### config.mk
export PLATFORM = ihp-sg13g2
export DESIGN_NAME = vga_timing_gen
export DESIGN_NICKNAME = d
export VERILOG_FILES = /design/src/rtl/vga_timing_pkg.sv /design/src/rtl/vga_axis_counter.sv /design/src/rtl/vga_timing_gen.sv
export SDC_FILE = /design/constraint.sdc
export NUM_CORES = 1
export LEC_CHECK = 0
export ABC_CLOCK_PERIOD_IN_PS = 1710
export BUFFER_PORTS_ARGS = -buffer_cell sg13g2_buf_2
export CORE_UTILIZATION = 40
export DETAILED_ROUTE_END_ITERATION = 6
export GPL_TIMING_DRIVEN = 0
export PLACE_DENSITY_LB_ADDON = 0.1
export SLEW_MARGIN = 15
export SYNTH_ARGS = -nofsm -noshare
export SYNTH_HDL_FRONTEND = slang
export SYNTH_SLANG_ARGS = --single-unit
### constraint.sdc
create_clock -name vga_clk -period 1.71 [get_ports vga_clk]
set_input_delay 0.0855 -clock vga_clk [delete_from_list [all_inputs] [get_ports vga_clk]]
set_output_delay 0.0855 -clock vga_clk [all_outputs]
set_load 0.05 [all_outputs]
### src/rtl/vga_timing_pkg.sv
// Package: vga_timing_pkg
// Purpose: shared definitions for the raster timing generator.
//   - region_e:      position of a counter inside one axis (active, porches, sync)
//   - mode constants: ready-made timing sets for common display modes
//   - axis_total / h_total / v_total: total length of an axis in clocks or lines
package vga_timing_pkg;

    // Where an axis counter currently sits inside its period
    typedef enum logic [1:0] {
        REGION_ACTIVE = 2'd0,
        REGION_FRONT  = 2'd1,
        REGION_SYNC   = 2'd2,
        REGION_BACK   = 2'd3
    } region_e;

    // 640x480 @ 60 Hz, 25.175 MHz pixel clock, both syncs active-low
    localparam int   VGA_640x480_H_ACTIVE  = 640;
    localparam int   VGA_640x480_H_FP      = 16;
    localparam int   VGA_640x480_H_SYNC    = 96;
    localparam int   VGA_640x480_H_BP      = 48;
    localparam int   VGA_640x480_V_ACTIVE  = 480;
    localparam int   VGA_640x480_V_FP      = 10;
    localparam int   VGA_640x480_V_SYNC    = 2;
    localparam int   VGA_640x480_V_BP      = 33;
    localparam logic VGA_640x480_H_POL     = 1'b0;
    localparam logic VGA_640x480_V_POL     = 1'b0;

    // 800x600 @ 60 Hz, 40 MHz pixel clock, both syncs active-high
    localparam int   SVGA_800x600_H_ACTIVE = 800;
    localparam int   SVGA_800x600_H_FP     = 40;
    localparam int   SVGA_800x600_H_SYNC   = 128;
    localparam int   SVGA_800x600_H_BP     = 88;
    localparam int   SVGA_800x600_V_ACTIVE = 600;
    localparam int   SVGA_800x600_V_FP     = 1;
    localparam int   SVGA_800x600_V_SYNC   = 4;
    localparam int   SVGA_800x600_V_BP     = 23;
    localparam logic SVGA_800x600_H_POL    = 1'b1;
    localparam logic SVGA_800x600_V_POL    = 1'b1;

    function automatic int axis_total(input int active, input int fp, input int sync, input int bp);
        return active + fp + sync + bp;
    endfunction

    function automatic int h_total(input int h_active, input int h_fp, input int h_sync, input int h_bp);
        return axis_total(h_active, h_fp, h_sync, h_bp);
    endfunction

    function automatic int v_total(input int v_active, input int v_fp, input int v_sync, input int v_bp);
        return axis_total(v_active, v_fp, v_sync, v_bp);
    endfunction

endpackage

### src/rtl/vga_axis_counter.sv
// Module: vga_axis_counter
// Purpose: one raster axis. A counter running 0..TOTAL-1 that advances when
//          inc_i is high and wraps to 0, plus a combinational decode of the
//          current count into its region and the sync level.
// Ports:
//   clk_i     in   pixel clock
//   rst_ni    in   asynchronous reset, active-low (count returns to 0)
//   inc_i     in   advance the count on this edge
//   cnt_o     out  current count (CW bits)
//   wrap_o    out  high when this edge takes the count from TOTAL-1 back to 0
//   region_o  out  region of the current count
//   sync_o    out  POL while in the sync region, ~POL otherwise
module vga_axis_counter
    import vga_timing_pkg::*;
#(
    parameter int   ACTIVE = 640,
    parameter int   FP     = 16,
    parameter int   SYNC   = 96,
    parameter int   BP     = 48,
    parameter logic POL    = 1'b0,
    parameter int   CW     = 11
) (
    input  logic          clk_i,
    input  logic          rst_ni,
    input  logic          inc_i,
    output logic [CW-1:0] cnt_o,
    output logic          wrap_o,
    output region_e       region_o,
    output logic          sync_o
);

    localparam int            TOTAL       = axis_total(ACTIVE, FP, SYNC, BP);
    localparam logic [CW-1:0] LAST_C      = CW'(TOTAL - 1);
    localparam logic [CW-1:0] FRONT_START = CW'(ACTIVE);
    localparam logic [CW-1:0] SYNC_START  = CW'(ACTIVE + FP);
    localparam logic [CW-1:0] BACK_START  = CW'(ACTIVE + FP + SYNC);
    localparam logic [CW-1:0] ONE_C       = CW'(1'b1);

    logic [CW-1:0] cnt_q;
    logic [CW-1:0] cnt_d;
    logic          wrap_s;
    region_e       region_s;
    logic          sync_s;

    // Next count: hold, increment, or wrap at the end of the period
    always_comb begin
        cnt_d  = cnt_q;
        wrap_s = 1'b0;
        if (inc_i) begin
            if (cnt_q == LAST_C) begin
                cnt_d  = '0;
                wrap_s = 1'b1;
            end else begin
                cnt_d  = cnt_q + ONE_C;
                wrap_s = 1'b0;
            end
        end else begin
            cnt_d  = cnt_q;
            wrap_s = 1'b0;
        end
    end

    // Count register
    always_ff @(posedge clk_i or negedge rst_ni) begin
        if (!rst_ni) begin
            cnt_q <= '0;
        end else begin
            cnt_q <= cnt_d;
        end
    end

    // Region decode; the regions are contiguous so ordered compares suffice
    always_comb begin
        region_s = REGION_ACTIVE;
        if (cnt_q < FRONT_START) begin
            region_s = REGION_ACTIVE;
        end else if (cnt_q < SYNC_START) begin
            region_s = REGION_FRONT;
        end else if (cnt_q < BACK_START) begin
            region_s = REGION_SYNC;
        end else begin
            region_s = REGION_BACK;
        end
    end

    // Sync level follows the region
    always_comb begin
        sync_s = ~POL;
        case (region_s)
            REGION_SYNC: sync_s = POL;
            default:     sync_s = ~POL;
        endcase
    end

    assign cnt_o    = cnt_q;
    assign wrap_o   = wrap_s;
    assign region_o = region_s;
    assign sync_o   = sync_s;

endmodule

### src/rtl/vga_timing_gen.sv
// Module: vga_timing_gen
// Purpose: parametrised raster timing generator. Horizontal and vertical
//          counters both run on vga_clk; every output is a register decoded
//          from the counters as they stood before the edge, so outputs lag
//          the counters by one clock. A second coordinate stream (fetch_*)
//          runs LEAD enabled clocks ahead of de/posx/posy so a framebuffer
//          read can be launched early.
// Ports:
//   vga_clk      in   pixel clock
//   rst_n        in   asynchronous reset, active-low
//   en           in   advance enable; 0 freezes the raster
//   posx/posy    out  current pixel column/line, valid while de=1
//   de           out  display enable
//   hsync/vsync  out  syncs, active level H_POL/V_POL
//   line_start   out  pulse with de of pixel (0,y)
//   frame_start  out  pulse with de of pixel (0,0)
//   fetch_valid  out  fetch coordinate lies inside the active area
//   fetch_x/y    out  coordinate de will present LEAD enabled clocks later
module vga_timing_gen
    import vga_timing_pkg::*;
#(
    parameter int   H_ACTIVE = 640,
    parameter int   H_FP     = 16,
    parameter int   H_SYNC   = 96,
    parameter int   H_BP     = 48,
    parameter int   V_ACTIVE = 480,
    parameter int   V_FP     = 10,
    parameter int   V_SYNC   = 2,
    parameter int   V_BP     = 33,
    parameter logic H_POL    = 1'b0,
    parameter logic V_POL    = 1'b0,
    parameter int   LEAD     = 0,
    parameter int   CW       = 11
) (
    input  logic          vga_clk,
    input  logic          rst_n,
    input  logic          en,
    output logic [CW-1:0] posx,
    output logic [CW-1:0] posy,
    output logic          de,
    output logic          hsync,
    output logic          vsync,
    output logic          line_start,
    output logic          frame_start,
    output logic          fetch_valid,
    output logic [CW-1:0] fetch_x,
    output logic [CW-1:0] fetch_y
);

    localparam int            H_TOTAL    = h_total(H_ACTIVE, H_FP, H_SYNC, H_BP);
    localparam int            V_TOTAL    = v_total(V_ACTIVE, V_FP, V_SYNC, V_BP);
    localparam logic [CW:0]   LEAD_W     = (CW+1)'(LEAD);
    localparam logic [CW:0]   H_TOTAL_W  = (CW+1)'(H_TOTAL);
    localparam logic [CW-1:0] H_TOTAL_C  = CW'(H_TOTAL);
    localparam logic [CW-1:0] H_ACTIVE_C = CW'(H_ACTIVE);
    localparam logic [CW-1:0] V_ACTIVE_C = CW'(V_ACTIVE);
    localparam logic [CW-1:0] V_LAST_C   = CW'(V_TOTAL - 1);
    localparam logic [CW-1:0] ONE_C      = CW'(1'b1);

    if ((H_FP == 0) || (H_SYNC == 0) || (H_BP == 0) ||
        (V_FP == 0) || (V_SYNC == 0) || (V_BP == 0)) begin : g_bad_porch
        $error("vga_timing_gen: porch and sync widths must be non-zero");
    end
    if ((LEAD < 0) || (LEAD >= H_TOTAL)) begin : g_bad_lead
        $error("vga_timing_gen: LEAD must lie in 0..H_TOTAL-1");
    end
    if ((H_TOTAL > (2 ** CW)) || (V_TOTAL > (2 ** CW))) begin : g_bad_cw
        $error("vga_timing_gen: CW too narrow for the line or frame total");
    end

    logic [CW-1:0] h_cnt_s;
    logic          h_wrap_s;
    region_e       h_region_s;
    logic          h_sync_s;
    logic [CW-1:0] v_cnt_s;
    logic          v_wrap_unused_s;
    region_e       v_region_s;
    logic          v_sync_s;
    logic          v_inc_s;

    assign v_inc_s = en & h_wrap_s;

    vga_axis_counter #(
        .ACTIVE (H_ACTIVE),
        .FP     (H_FP),
        .SYNC   (H_SYNC),
        .BP     (H_BP),
        .POL    (H_POL),
        .CW     (CW)
    ) u_h_axis (
        .clk_i    (vga_clk),
        .rst_ni   (rst_n),
        .inc_i    (en),
        .cnt_o    (h_cnt_s),
        .wrap_o   (h_wrap_s),
        .region_o (h_region_s),
        .sync_o   (h_sync_s)
    );

    vga_axis_counter #(
        .ACTIVE (V_ACTIVE),
        .FP     (V_FP),
        .SYNC   (V_SYNC),
        .BP     (V_BP),
        .POL    (V_POL),
        .CW     (CW)
    ) u_v_axis (
        .clk_i    (vga_clk),
        .rst_ni   (rst_n),
        .inc_i    (v_inc_s),
        .cnt_o    (v_cnt_s),
        .wrap_o   (v_wrap_unused_s),
        .region_o (v_region_s),
        .sync_o   (v_sync_s)
    );

    logic          de_s;
    logic          line_start_s;
    logic          frame_start_s;
    logic [CW:0]   fsum_s;
    logic [CW-1:0] fh_s;
    logic [CW-1:0] fv_s;
    logic          fvalid_s;

    // Display-region decode of the current counters
    always_comb begin
        de_s          = (h_region_s == REGION_ACTIVE) && (v_region_s == REGION_ACTIVE);
        line_start_s  = de_s && (h_cnt_s == '0);
        frame_start_s = line_start_s && (v_cnt_s == '0);
    end

    // Fetch coordinate: h_cnt+LEAD at CW+1 bits; a carry past the line end
    // moves to the start of the next line (and the next frame after the last line).
    // The true wrapped column is below 2**CW, so subtracting at CW bits is exact.
    always_comb begin
        fsum_s = {1'b0, h_cnt_s} + LEAD_W;
        fh_s   = fsum_s[CW-1:0];
        fv_s   = v_cnt_s;
        if (fsum_s >= H_TOTAL_W) begin
            fh_s = fsum_s[CW-1:0] - H_TOTAL_C;
            if (v_cnt_s == V_LAST_C) begin
                fv_s = '0;
            end else begin
                fv_s = v_cnt_s + ONE_C;
            end
        end else begin
            fh_s = fsum_s[CW-1:0];
            fv_s = v_cnt_s;
        end
        fvalid_s = (fh_s < H_ACTIVE_C) && (fv_s < V_ACTIVE_C);
    end

    logic [CW-1:0] posx_q, posx_d;
    logic [CW-1:0] posy_q, posy_d;
    logic          de_q, de_d;
    logic          hsync_q, hsync_d;
    logic          vsync_q, vsync_d;
    logic          line_start_q, line_start_d;
    logic          frame_start_q, frame_start_d;
    logic          fetch_valid_q, fetch_valid_d;
    logic [CW-1:0] fetch_x_q, fetch_x_d;
    logic [CW-1:0] fetch_y_q, fetch_y_d;

    // Output next-state: with en low the strobes drop and everything else holds
    always_comb begin
        posx_d        = posx_q;
        posy_d        = posy_q;
        de_d          = 1'b0;
        hsync_d       = hsync_q;
        vsync_d       = vsync_q;
        line_start_d  = 1'b0;
        frame_start_d = 1'b0;
        fetch_valid_d = 1'b0;
        fetch_x_d     = fetch_x_q;
        fetch_y_d     = fetch_y_q;
        if (en) begin
            de_d          = de_s;
            hsync_d       = h_sync_s;
            vsync_d       = v_sync_s;
            line_start_d  = line_start_s;
            frame_start_d = frame_start_s;
            fetch_valid_d = fvalid_s;
            if (de_s) begin
                posx_d = h_cnt_s;
                posy_d = v_cnt_s;
            end else begin
                posx_d = posx_q;
                posy_d = posy_q;
            end
            if (fvalid_s) begin
                fetch_x_d = fh_s;
                fetch_y_d = fv_s;
            end else begin
                fetch_x_d = fetch_x_q;
                fetch_y_d = fetch_y_q;
            end
        end else begin
            de_d          = 1'b0;
            line_start_d  = 1'b0;
            frame_start_d = 1'b0;
            fetch_valid_d = 1'b0;
        end
    end

    // Output registers
    always_ff @(posedge vga_clk or negedge rst_n) begin
        if (!rst_n) begin
            posx_q        <= '0;
            posy_q        <= '0;
            de_q          <= 1'b0;
            hsync_q       <= ~H_POL;
            vsync_q       <= ~V_POL;
            line_start_q  <= 1'b0;
            frame_start_q <= 1'b0;
            fetch_valid_q <= 1'b0;
            fetch_x_q     <= '0;
            fetch_y_q     <= '0;
        end else begin
            posx_q        <= posx_d;
            posy_q        <= posy_d;
            de_q          <= de_d;
            hsync_q       <= hsync_d;
            vsync_q       <= vsync_d;
            line_start_q  <= line_start_d;
            frame_start_q <= frame_start_d;
            fetch_valid_q <= fetch_valid_d;
            fetch_x_q     <= fetch_x_d;
            fetch_y_q     <= fetch_y_d;
        end
    end

    assign posx        = posx_q;
    assign posy        = posy_q;
    assign de          = de_q;
    assign hsync       = hsync_q;
    assign vsync       = vsync_q;
    assign line_start  = line_start_q;
    assign frame_start = frame_start_q;
    assign fetch_valid = fetch_valid_q;
    assign fetch_x     = fetch_x_q;
    assign fetch_y     = fetch_y_q;

endmodule

**Yosys cells after proc, flatten, opt, wreduce, memory -nomap -nowiden**

Index checks and enable logic that the tools add are counted.

- Add/subtract/negate cells: 3
- Order comparisons: 9
- Equality and inequality tests: 4
- Muxes and demuxes: 18
- Bitwise operators: 1
- Reduce and logical (&&, ||, !) cells: 10

Operators with widths:

| operator | count |
|---|---|
| 11-bit by 10-bit less-than comparator with 1-bit output (second input constant) | 4 |
| 11-bit by 9-bit less-than comparator with 1-bit output (second input constant) | 4 |
| 11-bit 2-to-1 mux | 4 |
| 11-bit by 1-bit adder with 11-bit output (second input constant) | 2 |
| 11-bit by 10-bit == test with 1-bit output (second input constant) | 2 |
| 11-bit zero test | 2 |
| 11-bit by 10-bit >= comparator with 1-bit output (second input constant) | 1 |
| 11-bit by 10-bit subtractor with 11-bit output (second input constant) | 1 |
| 1-bit 2-to-1 mux | 10 |
| 2-bit 2-to-1 mux | 4 |
| 2-bit == test (second input constant) | 2 |
| 1-bit logical AND | 4 |
| 2-bit zero test | 2 |
| 2-bit AND reduction | 2 |
| 1-bit AND | 1 |

- Bits in registers: 72
- Input bits: 3
- Output and inout bits: 50
- Logic and storage cells: 57

**Logic depth before layout (Yosys ltp)**

Gate-level depths: netlist of run 1.

- Depth in word-level cells: 9
- Gate-level depth with buffers: 10
- Depth with buffers taken out: 7

**Modules after synthesis**

A second synthesis of run 1 with hierarchy kept.

- Cells, all modules: 284
- Area total of the unflattened synthesis: 6138.1 sq um

Modules (own cells, without submodules):

| module | times used | cells an instance | area an instance (sq um) | seq. area each (sq um) |
|---|---|---|---|---|
| vga_timing_gen | 1 | 178 | 4160.4 | 2449.4 |
| vga_axis_counter at u_v_axis | 1 | 55 | 999.7 | 538.9 |
| vga_axis_counter at u_h_axis | 1 | 51 | 978.0 | 538.9 |

**Worst setup path after synthesis of run 1**

Ideal clock, no wire load.

- Path kind: register to register
- From: register u_h_axis.cnt_q[8], in the netlist u_h_axis.cnt_o[8]
- To: register fetch_x_q[5], in the netlist fetch_x[5]
- Setup time: 0.123 ns
- Arrival: 1.296 ns
- Setup slack: 0.290 ns
- Cell stages (with the launch flop): 11
- Path buffers: 3
- Clock period less this slack: 1.420 ns
- Cell sequence: dfrbpq_1 buf_16 nand2_2 or3_1 a221oi_1 o21ai_1 nand2b_2 buf_8 inv_8 buf_16 mux2_1

- Longest elaborated chain between the ends: 5
- Elaborated cells between the ends (all ways): 8

RTL lines:

| item | line | RTL |
|---|---|---|
| from (decl) | vga_axis_counter.sv:39 | `logic [CW-1:0] cnt_q;` |
| from (signal assigned) | vga_axis_counter.sv:68 | `cnt_q <= cnt_d;` |
| 11-bit by 10-bit subtractor with 11-bit output or 11-bit by 10-bit >= comparator with 1-bit output (tied branches) | vga_timing_gen.sv:140, vga_timing_gen.sv:139 |  |
| 11-bit 2-to-1 mux | vga_timing_gen.sv:139 | `if (fsum_s >= H_TOTAL_W) begin` |
| 11-bit by 10-bit less-than comparator with 1-bit output or 11-bit by 9-bit less-than comparator with 1-bit output (tied branches) | vga_timing_gen.sv:150 | `fvalid_s = (fh_s < H_ACTIVE_C) && (fv_s < V_ACTIVE_C);` |
| 1-bit logical AND | vga_timing_gen.sv:150 |  |
| 2-bit AND reduction (no source line) | n/a |  |
| to (signal assigned) | vga_timing_gen.sv:227 | `fetch_x_q <= fetch_x_d;` |
| to (decl) | vga_timing_gen.sv:161 | `logic [CW-1:0] fetch_x_q, fetch_x_d;` |

Parallel ways exist; a longest one is shown, timed or not.
A chain may end at the register's enable or synchronous reset.

**Final worst setup path of run 1**

- From: input port en
- To: register u_v_axis.cnt_q[10], in the netlist u_v_axis.cnt_o[10]

- Longest elaborated chain between the ends: 2

RTL lines:

| item | line | RTL |
|---|---|---|
| from (decl) | vga_timing_gen.sv:37 | `input logic en,` |
| 1-bit 2-to-1 mux | vga_axis_counter.sv:49 | `if (inc_i) begin` |
| 1-bit AND * | vga_timing_gen.sv:81 | `assign v_inc_s = en & h_wrap_s;` |
| to (signal assigned) | vga_axis_counter.sv:68 |  |
| to (decl) | vga_axis_counter.sv:39 |  |

Every way passes the cells marked *; elsewhere a longest branch is shown, timed or not.

==> results of run 1 <==
==> metal layers <==
layer	vias to the layer above	GRT usage	wire length, microns
Metal1	1388	-	-
Metal2	1169	0.173	6740
Metal3	54	0.0975	5070
Metal4	0	0.00139	338
Metal5	-	0	0
==> worst paths after layout <==
kind | startpoint | depth (start not counted) | slack (ps) | end
hold reg to reg | fetch_y[10] | 1 | 270 | fetch_y[10]
hold / removal | rst_n | 3 | 230 | posy[4]
min in group vga_clk | fetch_y[10] | 1 | 270 | fetch_y[10]
max in group asynchronous | rst_n | 4 | 1190 | posx[0]
setup / recovery | en | 12 | 80 | u_v_axis.cnt_o[10]
setup reg to reg | u_v_axis.cnt_o[5] | 12 | 90 | fetch_x[5]
==> worst max-delay path: stages <==
cell	delay [ps]
dlygate4sd3_1	370
buf_8	90
buf_1	170
nand4_1	150
buf_2	120
nor3_2	160
and3_1	180
buf_8	90
and2_1	80
buf_2	120
nand3_1	120
xnor2_1	110
==> what timing repair did <==
item                                   4_1_cts  5_1_grt
endpoints found under the hold margin        2        0
setup buffers                               31       20
resized for setup                           39       18
pin swaps                                   13       15
setup endpoints to repair                   34       32
hold buffers                                 1        0
==> cells by family (layout without fill, tap and decap cells) <==
logic type | Yosys count | count (layout) | share of synthesized area
simple gates | 109 | 109 | 0.165
flops | 72 | 72 | 0.549
mux | 36 | 36 | 0.104
buf+inv | 32 | 177 | 0.0810
compound gates | 29 | 29 | 0.0449
xor+xnor | 25 | 25 | 0.0564
==> state kept, by name (all words and copies together) (netlist names) <==
| name | cells |
|---|---|
| de | 1 |
| fetch_valid | 1 |
| fetch_x | 11 |
| fetch_y | 11 |
| frame_start | 1 |
| hsync | 1 |
| line_start | 1 |
| posx | 11 |
| posy | 11 |
| u_h_axis.cnt_o | 11 |
| u_v_axis.cnt_o | 11 |
| vsync | 1 |
==> layout make-up <==
class | count | area (sq um) | share of cell area
Sequential cell | 72 | 3540 | 0.441
Multi-Input combinational cell | 199 | 2410 | 0.301
Timing Repair Buffer | 125 | 1270 | 0.158
Clock buffer | 17 | 392 | 0.0488
Buffer | 17 | 308 | 0.0384
Inverter | 10 | 67.1 | 0.00836
Clock inverter | 8 | 43.5 | 0.00542
==> cells in the final DEF (no fill, tap or decap), drive strengths merged <==
| cell type | Yosys | layout |
|---|---|---|
| buf | 22 | 158 |
| dfrbpq | 72 | 72 |
| mux2 | 36 | 36 |
| nor2 | 24 | 24 |
| xnor2 | 18 | 18 |
| inv | 10 | 18 |
| nand2 | 17 | 17 |
| nand3 | 12 | 12 |
| a21oi | 12 | 12 |
| o21ai | 11 | 11 |
| and2 | 9 | 9 |
| nor2b | 9 | 9 |
| and4 | 7 | 7 |
| xor2 | 7 | 7 |
| nor4 | 7 | 7 |
| nand4 | 6 | 6 |
| nand2b | 6 | 6 |
| nor3 | 6 | 6 |
| a21o | 3 | 3 |
| or2 | 2 | 2 |
| and3 | 2 | 2 |
| a22oi | 2 | 2 |
| or3 | 1 | 1 |
| a221oi | 1 | 1 |
| or4 | 1 | 1 |
| dlygate4sd3 | 0 | 1 |
==> stage by stage <==
stage | hold slack [ps] | setup slack (ps) | std cells | area (sq um)
3_3_place_gp | 245 | 6.96 | 354 | 6890
5_1_grt | 243 | -15.9 | 448 | 8030
3_5_place_dp | 266 | -791 | 384 | 7110
6_report | 232 | 80.7 | 448 | 8030
4_1_cts | 234 | -2.86 | 440 | 7970
2_1_floorplan | 183 | 290 | 303 | 6430
==> power breakdown <==
group / internal [uW] / switching [uW]
Clock: 718 / 460
Sequential: 2380 / 83.8
Combinational: 142 / 145
==> impl_metrics.toml, run 1 <==
[outcome]
run_status = "finished with violations"
violations = "fanout limit"

[cts]
clockRootBuffer = "buf_4"
clkSlewWorstSetupHoldPaths_ps = 30
cts.sink_count = 72
cts.path.max_buffers = 2
clock_tree.htree_level_count = 4
cts_tree = "done"
numCtsBuffers = 17
clkLatencyLatePin_ps = 330

[setup_path]
worst-setup-path-type = "in -> reg"
required_ps = 1920
crit_path_max_fanout = 8
worstSetupStartpointType = "primary input"
worstSetupEndpointType = "flip-flop"
arrival_ps = 1840

[yosys]
area_of_the_mapped_netlist_sq_um = 6430
netlist-cell-type-count = 36
dominantRegCellSynth = "dfrbpq_1"
synth_seq_area_share = 0.549
synth_common_cells = "dfrbpq_1, mux2_1, nor2_1, xnor2_1, nand2_1"
synth.yosys.warnings = 1
syn-instance-count = 303
ys_ff_latch = 72
synth_top_cell_by_area = "dfrbpq_1"
mappedNetlistNets = 306
post_synth.cell_area_avg_sq_um = 21.2
post-synth-top-count-cell = "dfrbpq_1"
post_synth_main_area_contributors = "dfrbpq_1, mux2_1, xnor2_1"
synth_largest_type_area_fraction = 0.549

[run]
maxCapViolations = 0

[place]
place_congestion = 0.462
io_buffers = 51
detailed_place_hpwl_mm = 8.54

[grt]
via_count_of_the_first_global_routing_pass = 2720
pin_count_of_the_biggest_net_entering_global_routing = 17
grtUsageTotal = 0.0658
initial_antenna_violation_count = 0
overflow = 0
grt_pass1_wl_mm = 19.1

[power]
power.density_cell_area_nw_per_um2 = 489
total_power_consumption_of_the_routed_design_uw = 3930
vdd.ir_drop.worst_mv = 9.49
power_leakage_uw = 0.539

[final_layout]
final_core_utilization = 0.510
n_fill_cell = 891
antennaDiodeCount = 0
fin_nets = 445
proportion_of_layout_cells_with_a_drive_suffix_above_1 = 0.301
flow.area_growth_from_synthesis_pct = 24.9

[min_path]
min_path_type = "in -> async"

[floorplanning]
die_width_microns = 162
tapcell.inserted = 0
placement_rows = 33
core-area_sq_um = 15700
initial_core_util = 0.408
die_height_microns = 162
ioPinCount = 53
design.die.area_sq_um = 26200

[sta]
final_worst_path_period_share = 0.953
timing.fmax_mhz = 614
clock-skew-final_ps = 6.21
timing_max_transition_violations_final = 0
slew-limit-headroom = 0.897
min_period_ps = 1630
max_fanout_violation_count = 1
tightest_slew_ps = 259
timing.final.hold_violations = 0
totalNegativeSetupSlack_ps = 0
setup_violations = 0

[detailed_routing]
wl_per_cell_microns = 27.1
post-route-drc-count = 0
vias = 2611
detail_route.iter0.violations = 163
route.detailed.vias_per_inst = 5.83
drtAntennaViolNets = 0
drt_wl_total_mm = 12.1
dr.pass1.iters = 4
Power figures use the tool's default switching activity.
==> run 2: changes to the inputs <==
--- a/config.mk
+++ b/config.mk
@@ -8,4 +8,5 @@
 export ABC_CLOCK_PERIOD_IN_PS = 1710
 export BUFFER_PORTS_ARGS = -buffer_cell sg13g2_buf_2
+export CORE_MARGIN = 20
 export CORE_UTILIZATION = 40
 export DETAILED_ROUTE_END_ITERATION = 6
==> constraint.sdc (replaced) <==
create_clock -name vga_clk -period 1.71 [get_ports vga_clk]
set_input_delay 0.0855 -clock vga_clk [delete_from_list [all_inputs] [get_ports vga_clk]]
set_output_delay 0.0855 -clock vga_clk [all_outputs]
set_load 0.02 [all_outputs]
==> run 2 against run 1 <==
The run still ends with fanout limit unresolved. Cell count shrank 4.9%. First-iteration DRC count fell by 8.0%. Combinational power is 1% higher. Sequential share of layout area rose by 0.62 points. Flip-flop and latch count unchanged. Sequential power about the same. Clock power hardly changed. Global-route usage shrank 0.71 points. Critical path type is now reg -> reg.
==> impl_metrics.toml, run 2 (synthesis gave the netlist of run 1 again) <==
[place]
dpl_worst_slack_ps = -750
dpl-instance-area_sq_um = 7100
io_buffers = 51
detailed_place_hpwl_mm = 8.55
place_congestion = 0.519

[floorplanning]
tapcell.inserted = 0
core-area_sq_um = 15300
ioPinCount = 53
initial_core_util = 0.421
design.die.area_sq_um = 27800
die_height_microns = 167
die_width_microns = 167
placement_rows = 32

[detailed_routing]
drtAntennaViolNets = 0
drt_wl_total_mm = 11.8
post-route-drc-count = 0
dr.pass1.iters = 4
detail_route.iter0.violations = 150
vias = 2557
wl_per_cell_microns = 27.7
route.detailed.vias_per_inst = 6.00

[final_layout]
proportion_of_layout_cells_with_a_drive_suffix_above_1 = 0.310
antennaDiodeCount = 0
fin_nets = 423
most_common_cell_after_layout_fill_and_taps_aside = "dfrbpq_1"
flow.area_growth_from_synthesis_pct = 23.1
n_fill_cell = 876
finish.instance_area_sq_um = 7910
most-common-layout-cells = "dfrbpq_1, buf_2, buf_1, buf_8, mux2_1"

[setup_path]
worstSetupEndpointType = "flip-flop"
worstSetupStartpointType = "flip-flop"
critical_path.startpoint = "u_v_axis.cnt_o[8]"
crit_slowest_cell = "dfrbpq_1"
r2r_setup_slack_ps = 110
arrival_ps = 1820
max_stage_delay_ps = 190
r2r.worst_path.cells = 11
worstPathCellList = "buf_8, buf_4, nand4_1, nor4_2, nor4_2, o21ai_1, nand2b_2, buf_8, buf_16, buf_4, mux2_2"
worst-setup-path-type = "reg -> reg"
crit_path_max_fanout = 8
regToRegStartpoint = "u_v_axis.cnt_o[8]"
timing.critical_path.buf_inv = 5
cp_top_family = "simple AND/OR/NAND/NOR gates"
terminus_of_the_critical_flop_to_flop_path = "fetch_x[4]"
required_ps = 1920
cp.depth = 11

[sta]
slew-limit-headroom = 0.887
holdWs_ps = 79.6
max_fanout_violation_count = 1
tightest_slew_ps = 285
timing.fmax_mhz = 624
timing_max_transition_violations_final = 0
finalWorstSetupSlack_ps = 106
min_period_ps = 1600
final_worst_path_period_share = 0.938
totalNegativeSetupSlack_ps = 0
timing.final.hold_violations = 0
clock-skew-final_ps = 9.54
setup_violations = 0

[power]
total_power_consumption_of_the_routed_design_uw = 3920
power.density_cell_area_nw_per_um2 = 495
power_leakage_uw = 0.512
vdd.ir_drop.worst_mv = 4.45

[cts]
clockRootBuffer = "buf_4"
cts_tree = "done"
numCtsBuffers = 17
cts.path.max_buffers = 2
clkSlewWorstSetupHoldPaths_ps = 30
cts.sink_count = 72
clock_tree.htree_level_count = 4
clkLatencyLatePin_ps = 330

[outcome]
violations = "fanout limit"
run_status = "finished with violations"

[grt]
via_count_of_the_first_global_routing_pass = 2743
overflow = 0
grtUsageTotal = 0.0587
pin_count_of_the_biggest_net_entering_global_routing = 17
grt_pass1_wl_mm = 18.4
initial_antenna_violation_count = 0

[min_path]
min_path_type = "in -> async"

[run]
maxCapViolations = 0
## run 2: metal layers
layer   routed length [microns]  share of wire  GRT usage
Metal3                     5270           0.45     0.0930
Metal2                     6370           0.54      0.148
Metal4                      172          0.015          0
Metal5                        0              0          0
## run 2: worst max path at each step
stage | to | slack, ps
6_report | fetch_x[4] | 110
3_3_place_gp | fetch_x[6] | 30
3_5_place_dp | fetch_x[8] | -750
5_1_grt | posx[3] | -1
2_1_floorplan | fetch_x[5] | 290
4_1_cts | fetch_x[7] | 5
## run 2: what timing repair did
action	in CTS	in global routing
pin swaps	14	6
gates resized for setup	36	13
endpoints found under the hold margin	2	0
setup buffers	10	10
setup endpoints to repair	34	29
hold buffers	1	0
## run 2: final cells by class
type	count	area (sq um)	area share
Sequential cell	72	3540	0.447
Inverter	10	67.1	0.00848
Timing Repair Buffer	101	1070	0.135
Clock inverter	8	43.5	0.00550
Clock buffer	17	392	0.0495
Buffer	19	396	0.0500
Multi-Input combinational cell	199	2410	0.305
## run 2: where the power goes
| part | total (uW) | internal (uW) | switching [uW] |
|---|---|---|---|
| sequential | 2460 | 2370 | 81.7 |
| clock | 1170 | 718 | 452 |
| combinational | 291 | 141 | 150 |
| total | 3920 | 3230 | 683 |
## run 2: stage by stage
| stage | util | std cells |
|---|---|---|
| 3_5_place_dp | 0.465 | 383 |
| 3_3_place_gp | 0.451 | 354 |
| 4_1_cts | 0.510 | 419 |
| 5_1_grt | 0.518 | 426 |
| 2_1_floorplan | - | 303 |
| 6_report | 0.518 | 426 |
## run 2: worst reg2reg max path, stage delays in order (launching register included)
cell and delay, ps:
dfrbpq_1 190, buf_8 80, buf_4 110, nand4_1 170, nor4_2 160, nor4_2 90
o21ai_1 130, nand2b_2 130, buf_8 80, buf_16 70, buf_4 110, mux2_2 180
==> run 3: changes to the inputs <==
CORE_MARGIN = 35   (was 20)
CTS_CLUSTER_SIZE = 4   (was default)
==> run 3 against run 2 <==
The run still ends with fanout limit unresolved. Sequential share of layout area decreased by 0.28 points. Non-clock buffer count rose by 14. Via count increased by 2.4%. Total power is 0.20% lower. Clock-buffer cell count is the same. Flip-flop and latch count did not move. Sequential power barely moved. First-iteration DRC count fell by 39%. Cell count is 3.3% higher. Critical path type unchanged. Largest power group unchanged.
==> impl_metrics.toml, run 3 (synthesis gave the netlist of run 1 again) <==
[outcome]
run_status = "finished with violations"
violations = "fanout limit"

[setup_path]
worst-setup-path-type = "reg -> reg"
cp_top_family = "simple AND/OR/NAND/NOR gates"
timing.critical_path.buf_inv = 4
worstSetupEndpointType = "flip-flop"
crit_slowest_cell = "nor4_2"
worstSetupStartpointType = "flip-flop"
max_stage_delay_ps = 230
worstPathCellList = "buf_4, buf_4, nor4_2, nor4_2, xor2_1, nand4_1, nand2b_2, buf_8, buf_2, mux2_2"
required_ps = 1920
arrival_ps = 1880
crit_path_max_fanout = 8

[sta]
final_worst_path_period_share = 0.972
tightest_slew_ps = 260
clock-skew-final_ps = 2.09
slew-limit-headroom = 0.896
min_period_ps = 1660
holdWs_ps = 91.8
max_fanout_violation_count = 1
timing.fmax_mhz = 602
timing.final.hold_violations = 0
setup_violations = 0
timing_max_transition_violations_final = 0

[place]
detailed_place_hpwl_mm = 9.67
place_congestion = 0.486
io_buffers = 51

[power]
total_power_consumption_of_the_routed_design_uw = 3910
share_seq_of_total_power = 0.628
p_int_uw = 3220
switchingPower_uw = 687
vdd.ir_drop.worst_mv = 8.75
p_sw_frac = 0.176
power_leakage_uw = 0.515
power.density_cell_area_nw_per_um2 = 491
share_of_total_power_in_combinational_logic = 0.071
pwr-share-clk = 0.301

[detailed_routing]
detail_route.iter0.violations = 91
drtAntennaViolNets = 0
vias = 2618
route.detailed.vias_per_inst = 5.95
post-route-drc-count = 0
dr.pass1.iters = 4
drt_wl_total_mm = 13.0
wl_per_cell_microns = 29.6

[final_layout]
antennaDiodeCount = 0
flow.area_growth_from_synthesis_pct = 23.9
proportion_of_layout_cells_with_a_drive_suffix_above_1 = 0.300
most-common-layout-cells = "dfrbpq_1, buf_2, buf_1, buf_8, mux2_1"
most_common_cell_after_layout_fill_and_taps_aside = "dfrbpq_1"
n_fill_cell = 860
fin_nets = 437

[cts]
clkSlewWorstSetupHoldPaths_ps = 30
cts.path.max_buffers = 2
cts_tree = "done"
clkLatencyLatePin_ps = 330
cts.sink_count = 72
clock_tree.htree_level_count = 4
clockRootBuffer = "buf_4"
numCtsBuffers = 17

[grt]
via_count_of_the_first_global_routing_pass = 2692
grtUsageTotal = 0.0442
initial_antenna_violation_count = 0
overflow = 0
pin_count_of_the_biggest_net_entering_global_routing = 17
grt_pass1_wl_mm = 19.4

[floorplanning]
initial_core_util = 0.420
tapcell.inserted = 0
ioPinCount = 53
die_height_microns = 197
die_width_microns = 197
core-area_sq_um = 15300
placement_rows = 32
design.die.area_sq_um = 38700

[min_path]
min_path_type = "in -> async"

[run]
maxCapViolations = 0
-- run 3: final timing paths --
path	from	end	slack, ps	cells past startpoint
worst max register to register	u_h_axis.cnt_o[10]	fetch_x[2]	50	10
worst max-delay path	u_h_axis.cnt_o[10]	fetch_x[2]	50	10
min in group vga_clk	fetch_y[10]	fetch_y[10]	270	1
max in group asynchronous	rst_n	posx[9]	990	4
worst min register to register	fetch_y[10]	fetch_y[10]	270	1
worst min-delay path	rst_n	posy[4]	90	2
-- run 3: layout make-up --
class	instances	area [sq um]	area share
repair buffers	114	1080	0.135
clock inverters	8	43.5	0.00546
plain buffers	20	432	0.0542
inverters	10	67.1	0.00842
flip-flops and latches	72	3540	0.444
clock buffers	17	392	0.0492
multi-input cells	199	2420	0.303
-- run 3: worst reg2reg max path: cells and delay by family, from the launching register on --
family | cells | stage delay, ps
buffers and inverters | 4 | 450
AND/OR/NAND/NOR | 4 | 510
XOR/XNOR | 1 | 190
flip-flops | 1 | 200
multiplexers | 1 | 200
-- run 3: what timing repair did --
| action | CTS | global route |
|---|---|---|
| hold buffers | 1 | 0 |
| pin swaps | 9 | 14 |
| gates resized for setup | 26 | 19 |
| setup buffers | 7 | 26 |
| setup endpoints to repair | 35 | 31 |
| endpoints found under the hold margin | 2 | 0 |
-- run 3: stage by stage --
stage / setup TNS [ps] / std cells / setup slack, ps / cell area, sq um / utilization
CTS: 0 / 415 / 15.5 / 7690 / 0.501
global placement: 0 / 354 / 49.5 / 6890 / 0.450
floorplan: 0 / 303 / 291 / 6430 / -
detailed placement: -7280 / 383 / -421 / 7100 / 0.463
finish: 0 / 440 / 48.4 / 7970 / 0.520
global route: -696 / 440 / -61.8 / 7970 / 0.520
-- run 3: power groups by stage --
stage                     logic (uW)  registers [uW]  clock network [uW]
after CTS                        269            2450                1210
after detailed placement         255            2480                   0
final                            278            2450                1180
after global placement           239            2480                   0
after global routing             310            2460                1270
after floorplan                  178            2450                   0
-- run 3: per-layer routing --
layer | routed length, microns | vias to the layer above | global-route usage
Metal1 | - | 1365 | -
Metal2 | 6740 | 1212 | 0.102
Metal3 | 6060 | 39 | 0.0767
Metal4 | 202 | 2 | 0.000332
Metal5 | 1 | - | 0
